<file path="config.mk">
export PLATFORM = ihp-sg13g2
export DESIGN_NAME = flash_loader
export DESIGN_NICKNAME = d
export VERILOG_FILES = /design/src/rtl/flash_loader.sv
export SDC_FILE = /design/constraint.sdc
export NUM_CORES = 1
export LEC_CHECK = 0
export BUFFER_PORTS_ARGS = -buffer_cell sg13g2_buf_2
export CORE_UTILIZATION = 40
export CTS_CLUSTER_DIAMETER = 200
export CTS_CLUSTER_SIZE = 4
export DETAILED_ROUTE_END_ITERATION = 8
export GPL_TIMING_DRIVEN = 0
export HOLD_SLACK_MARGIN = 0.12
export SYNTH_ARGS = -nofsm -noshare
export SYNTH_HDL_FRONTEND = slang
export SYNTH_SLANG_ARGS = --single-unit
</file>
<file path="constraint.sdc">
create_clock -name i_clk -period 1.7 [get_ports i_clk]
set_input_delay 0.255 -clock i_clk [delete_from_list [all_inputs] [get_ports i_clk]]
set_output_delay 0.255 -clock i_clk [all_outputs]
set_load 0.02 [all_outputs]
</file>
<file path="src/rtl/flash_loader.sv">
`default_nettype none
// ============================================================================
//  Module      : flash_loader
//  Description : Collects a byte stream into N-bit little-endian words and
//                writes WORDS words per frame to a storage block, one
//                registered write strobe per word, then pulses frame_done.
//  Revision    : 1.0 - initial release
// ============================================================================
module flash_loader #(
   parameter int N     = 16,
   parameter int WORDS = 4
) (
   input  logic         i_clk,
   input  logic         i_rst_n,
   input  logic         i_start,
   input  logic         i_abort,
   input  logic [7:0]   i_byte,
   input  logic         i_byte_valid,
   output logic         o_byte_ready,
   output logic [N-1:0] o_word,
   output logic         o_write_enable,
   output logic [1:0]   o_address,
   output logic         o_busy,
   output logic         o_frame_done
);

   localparam int BYTES = N / 8;

   typedef enum logic [1:0] {
      S_IDLE    = 2'd0,
      S_COLLECT = 2'd1,
      S_WRITE   = 2'd2,
      S_DONE    = 2'd3
   } state_t;

   state_t         state_q, state_d;
   logic [1:0]     idx_q, idx_d;
   logic [1:0]     cnt_q, cnt_d;
   logic [N-1:0]   word_q, word_d;
   logic [1:0]     addr_q, addr_d;
   logic           we_q, we_d;
   logic           ready_q, ready_d;
   logic           busy_q, busy_d;
   logic           done_q, done_d;

   // State, datapath and output registers; outputs are decoded from the next
   // state so they line up exactly with the state they describe.
   always_ff @(posedge i_clk) begin
      if (!i_rst_n) begin
         state_q <= S_IDLE;
         idx_q   <= 2'd0;
         cnt_q   <= 2'd0;
         word_q  <= '0;
         addr_q  <= 2'd0;
         we_q    <= 1'b0;
         ready_q <= 1'b0;
         busy_q  <= 1'b0;
         done_q  <= 1'b0;
      end else begin
         state_q <= state_d;
         idx_q   <= idx_d;
         cnt_q   <= cnt_d;
         word_q  <= word_d;
         addr_q  <= addr_d;
         we_q    <= we_d;
         ready_q <= ready_d;
         busy_q  <= busy_d;
         done_q  <= done_d;
      end
   end

   // Next-state, byte assembly and registered-output decode.
   always_comb begin
      state_d = state_q;
      idx_d   = idx_q;
      cnt_d   = cnt_q;
      word_d  = word_q;
      addr_d  = addr_q;

      case (state_q)
         S_IDLE: begin
            // Ready is low here, so a byte presented alongside start is dropped.
            if (i_start) begin
               state_d = S_COLLECT;
               idx_d   = 2'd0;
               cnt_d   = 2'd0;
            end
         end
         S_COLLECT: begin
            if (i_abort) begin
               // Abort wins over a byte offered in the same cycle.
               state_d = S_IDLE;
               idx_d   = 2'd0;
               cnt_d   = 2'd0;
            end else if (i_byte_valid && ready_q) begin
               for (int b = 0; b < BYTES; b++) begin
                  if (cnt_q == 2'(b)) begin
                     word_d[b*8 +: 8] = i_byte;
                  end
               end
               if (cnt_q == 2'(BYTES - 1)) begin
                  state_d = S_WRITE;
               end else begin
                  cnt_d = cnt_q + 2'd1;
               end
            end
         end
         S_WRITE: begin
            // The strobe of this cycle is already on the pins; abort only
            // stops what would follow it.
            if (i_abort) begin
               state_d = S_IDLE;
               idx_d   = 2'd0;
               cnt_d   = 2'd0;
            end else if (idx_q == 2'(WORDS - 1)) begin
               state_d = S_DONE;
            end else begin
               state_d = S_COLLECT;
               idx_d   = idx_q + 2'd1;
               cnt_d   = 2'd0;
            end
         end
         S_DONE: begin
            state_d = S_IDLE;
            idx_d   = 2'd0;
            cnt_d   = 2'd0;
         end
         default: begin
            state_d = S_IDLE;
            idx_d   = 2'd0;
            cnt_d   = 2'd0;
         end
      endcase

      // Address only moves when a write is about to be issued.
      if (state_d == S_WRITE) begin
         addr_d = idx_d;
      end

      we_d    = (state_d == S_WRITE);
      ready_d = (state_d == S_COLLECT);
      busy_d  = (state_d != S_IDLE);
      done_d  = (state_d == S_DONE);
   end

   assign o_byte_ready   = ready_q;
   assign o_word         = word_q;
   assign o_write_enable = we_q;
   assign o_address      = addr_q;
   assign o_busy         = busy_q;
   assign o_frame_done   = done_q;

endmodule
`default_nettype wire

</file>
Yosys cells after proc, flatten, opt, wreduce, memory -nomap -nowiden
Index checks and enable logic that the tools add are counted.
{"block": "totals", "inputBits": 13, "elab_cells": 51, "ff_bits": 28, "output_inout_bits": 22}
{"block": "classes", "muxes": 19, "eq_ne": 12, "addsub": 2, "n_reduce_logical": 7, "bitwise_logic": 1}
{"operator": "$mux 2", "count": 16}
{"operator": "$pmux 2 s4", "count": 3}
{"operator": "$reduce_and 4->1", "count": 3}
{"operator": "$eq 2x2->1 const B", "count": 5}
{"operator": "$ne 3x3->1 const B", "count": 3}
{"operator": "$eq 2x1->1 const B", "count": 3}
{"operator": "$add 2x1->2 const B", "count": 2}
{"operator": "$logic_not 2->1", "count": 2}
{"operator": "$ne 2x2->1 const B", "count": 1}
{"operator": "$reduce_bool 2->1", "count": 1}
{"operator": "$logic_and 1x1->1", "count": 1}
{"operator": "$not 1->1", "count": 1}

Longest topological paths before layout
{"block": "logic_depth", "word_depth": 6, "depth_mapped": 6, "depth_no_buf": 4}

Worst setup path after synthesis
Ideal clock, no wire load.
{"block": "synth_path", "path_kind": "reg2reg", "startpoint": "register ready_q (netlist: o_byte_ready)", "endpoint": "register word_q[10] (netlist: o_word[10])", "stages_incl_launch_ff": 6, "required_ns": 1.569, "t_arrival_ns": 0.873, "setup_slack_ns": 0.696, "n_path_buf": 1, "period_less_slack_ns": 1.004, "setup_ns": 0.131, "cell_sequence": "dfrbpq_1 > nand3_1 > nor4_2 > buf_8 > nand2b_1 > a21oi_2"}
{"block": "synth_between", "elab_chain_cells": 2}
{"item": "start: declaration", "line_no": "42", "source": "logic ready_q, ready_d;"}
{"item": "start signal: assignment", "line_no": "66", "source": "ready_q <= ready_d;"}
{"item": "$logic_and 1x1->1", "line_no": "95", "source": "end else if (i_byte_valid && ready_q) begin"}
{"item": "$reduce_and 4->1 (no line)"}
{"item": "end signal: assignment", "line_no": "63", "source": "word_q <= word_d;"}
{"item": "end: declaration", "line_no": "39", "source": "logic [N-1:0] word_q, word_d;"}
Every way passes these cells.
A chain may end at the register's enable or synchronous reset.

Worst setup path after layout
{"block": "layout_path", "startpoint": "register cnt_q[0]", "endpoint": "register word_q[14] (netlist: o_word[14])"}
{"block": "layout_between", "elab_chain_cells": 2}
{"item": "start: declaration", "line_no": "38", "source": "logic [1:0] cnt_q, cnt_d;"}
{"item": "start signal: assignment", "line_no": "62", "source": "cnt_q <= cnt_d;"}
{"item": "$eq 2x1->1", "line_no": "97", "source": "if (cnt_q == 2'(b)) begin"}
{"item": "$reduce_and 4->1 (no line)"}
Every way passes these cells.

==> out/metrics.yaml <==
status:
  status: "completed"
yosys:
  yosys_warnings: 1
  synth_cells: 143
  synth_area_sq_um: 2470
  ys_ff_latch: 28
  syn_area_per_cell_sq_um: 17.3
  synth.distinct_cells: 23
  yosysSeqAreaShare: 0.556
  synth.area.top_cells: "dfrbpq_1, o21ai_1, a21oi_2"
  synth_largest_type_area_fraction: 0.556
  yosysTopAreaCell: "dfrbpq_1"
clock_tree:
  tritoncts: "done"
  clk_path_buf_depth: 2
  postCtsSetupRepairBufs: 0
  root_buffer: "buf_4"
  h-tree-depth: 2
  cts_buffers: 5
  cts-resized-gates: 0
  clk_pin_slew_ns: 0.05
  clock_sinks: 28
  cts_hold_buffers: 0
  clkLatencyLatePin_ns: 0.20
worst_setup_path:
  worstPathMaxFanout: 8
  path_class: "flop to flop"
  end_kind: "flop"
  worstPathCellList: "nand3_1 > nor4_2 > buf_8 > buf_1 > nand2_2 > a21oi_2"
  critical-path-max-stage-delay_ns: 0.24
  start_kind: "flop"
  cp_slowest_cell: "nor4_2"
  cp.required_ns: 1.77
  cp.arrival_ns: 1.38
timing:
  max-slew-margin-rel: 0.871
  slew_viol_final: 0
  fmax_mhz: 762
  tightest_slew_ns: 0.323
  drv_fanout: 0
  min_period_ns: 1.31
  fin_skew_ns: 0.00659
  finalSetupTns_ns: 0
  setup_violations: 0
  finalCritPeriodShare: 0.772
  rsz0062_at_grt: "false"
  hold_viol: 0
final_layout:
  drive_above_1_share: 0.279
  antenna_cells: 0
  final_cell_mix: "buf_2, dfrbpq_1, tiehi"
  final_common_cell: "buf_2"
  layout.nets: 230
  areaGrowthSynthToFinish_pct: 25.1
floorplanning:
  die-area_sq_um: 12900
  tapCellCount: 0
  die_y_microns: 114
  initial_utilization: 0.417
  num_rows: 20
  die_w_microns: 114
  core_area_sq_um: 5910
  io_pins: 35
pwr:
  p_per_area_nw_per_um2: 387
  clock_power_share: 0.202
  vdd_ir_drop_max_mv: 3.24
  leakagePower_nw: 188
  comb_power_share: 0.047
  switching_power_uw: 172
  p_int_mw: 1.02
  pwr-share-seq: 0.751
  p_total_mw: 1.19
  p_sw_frac: 0.144
global_route:
  grt_overflow_total: 0
  grt_pass1_wl_microns: 7450
  grt_pass1_vias: 1176
  grt_use_total: 0.0529
  grt_max_degree: 9
  antenna_found_initial: 0
detailed_routing:
  wire_per_inst_microns: 21.7
  num_vias: 1132
  drc_errors: 0
  wl_microns: 4660
  first_iter_violations: 74
  firstDrtPassIters: 4
  vias_per_cell: 5.27
  ant_nets: 0
job:
  maxCapViolCount: 0
placement:
  dp_hpwl_microns: 3810
  routabilityCongestion: 0.541
  io_buffers: 33
worst_hold_path:
  hold_class: "input port to flop"
[sequential cells by signal, summed over array words and instances, names as in the netlist]
| name | cells |
|---|---|
| o_word | 16 |
| cnt_q | 2 |
| idx_q | 2 |
| o_address | 2 |
| state_q | 2 |
| o_busy | 1 |
| o_byte_ready | 1 |
| o_frame_done | 1 |
| o_write_enable | 1 |
[cells by family after synthesis]
kind of cell | share of synthesized area
flops | 0.556
simple gates | 0.240
buf+inv | 0.0618
other cells | 0.00294
compound gates | 0.139
[worst max-delay path: cells and delay by family (launching register included)]
family,cells,cell delay (ns)
AO/OA/AOI/OAI,1,0.07
buffers and inverters,2,0.38
flip-flops,1,0.21
AND/OR/NAND/NOR,3,0.54
[synthesized netlist by cell type]
master    instances
dfrbpq_1         28
o21ai_1          18
nand2b_1         12
nand2_1          11
nand3_1           9
a21oi_2           8
inv_1             8
nand2_2           8
and2_1            7
nor2_1            6
nor2b_1           5
buf_1             4
a21oi_1           3
nand4_1           3
a22oi_1           2
buf_2             2
buf_8             2
nor3_1            2
a221oi_1          1
buf_4             1
nor4_1            1
nor4_2            1
tiehi             1
[through the flow]
step | hold slack (ns) | util | worst slack, ns | cell area [sq um] | cells
finish | 0.231 | 0.522 | 0.387 | 3090 | 215
global route | 0.214 | 0.522 | 0.312 | 3090 | 215
CTS | 0.225 | 0.522 | 0.377 | 3090 | 215
detailed placement | 0.282 | 0.510 | 0.289 | 3010 | 210
global placement | 0.279 | 0.501 | 0.549 | 2960 | 203
floorplan | 0.290 | - | 0.696 | 2660 | 170
[per-layer routing]
metal,track usage,wire length [microns]
Metal5,0,0
Metal4,0,54
Metal3,0.0785,1890
Metal2,0.141,2720
[worst paths after layout]
path              depth (start not counted)         end      start  slack [ns]
hold reg to reg                           2   o_word[2]  o_word[2]        0.29
setup reg to reg                          6  o_word[14]   cnt_q[0]        0.39
setup / recovery                          6  o_word[14]   cnt_q[0]        0.39
hold / removal                            3   o_word[8]  i_byte[0]        0.23
[power groups by stage]
stage,Clock [mW],Sequential [mW],Combinational [mW]
floorplan,0,0.912,0.0282
global placement,0,0.909,0.0518
detailed placement,0,0.910,0.0550
CTS,0.252,0.896,0.0552
global route,0.277,0.895,0.0637
finish,0.241,0.897,0.0563
[layout make-up]
type / count / area [sq um]
Buffer: 9 / 109
Clock buffer: 5 / 72.6
Fill cell: 354 / 2830
Inverter: 8 / 43.5
Multi-Input combinational cell: 97 / 936
Sequential cell: 28 / 1370
Tie cell: 28 / 203
Timing Repair Buffer: 40 / 350
(Power assumes the default switching activity.)
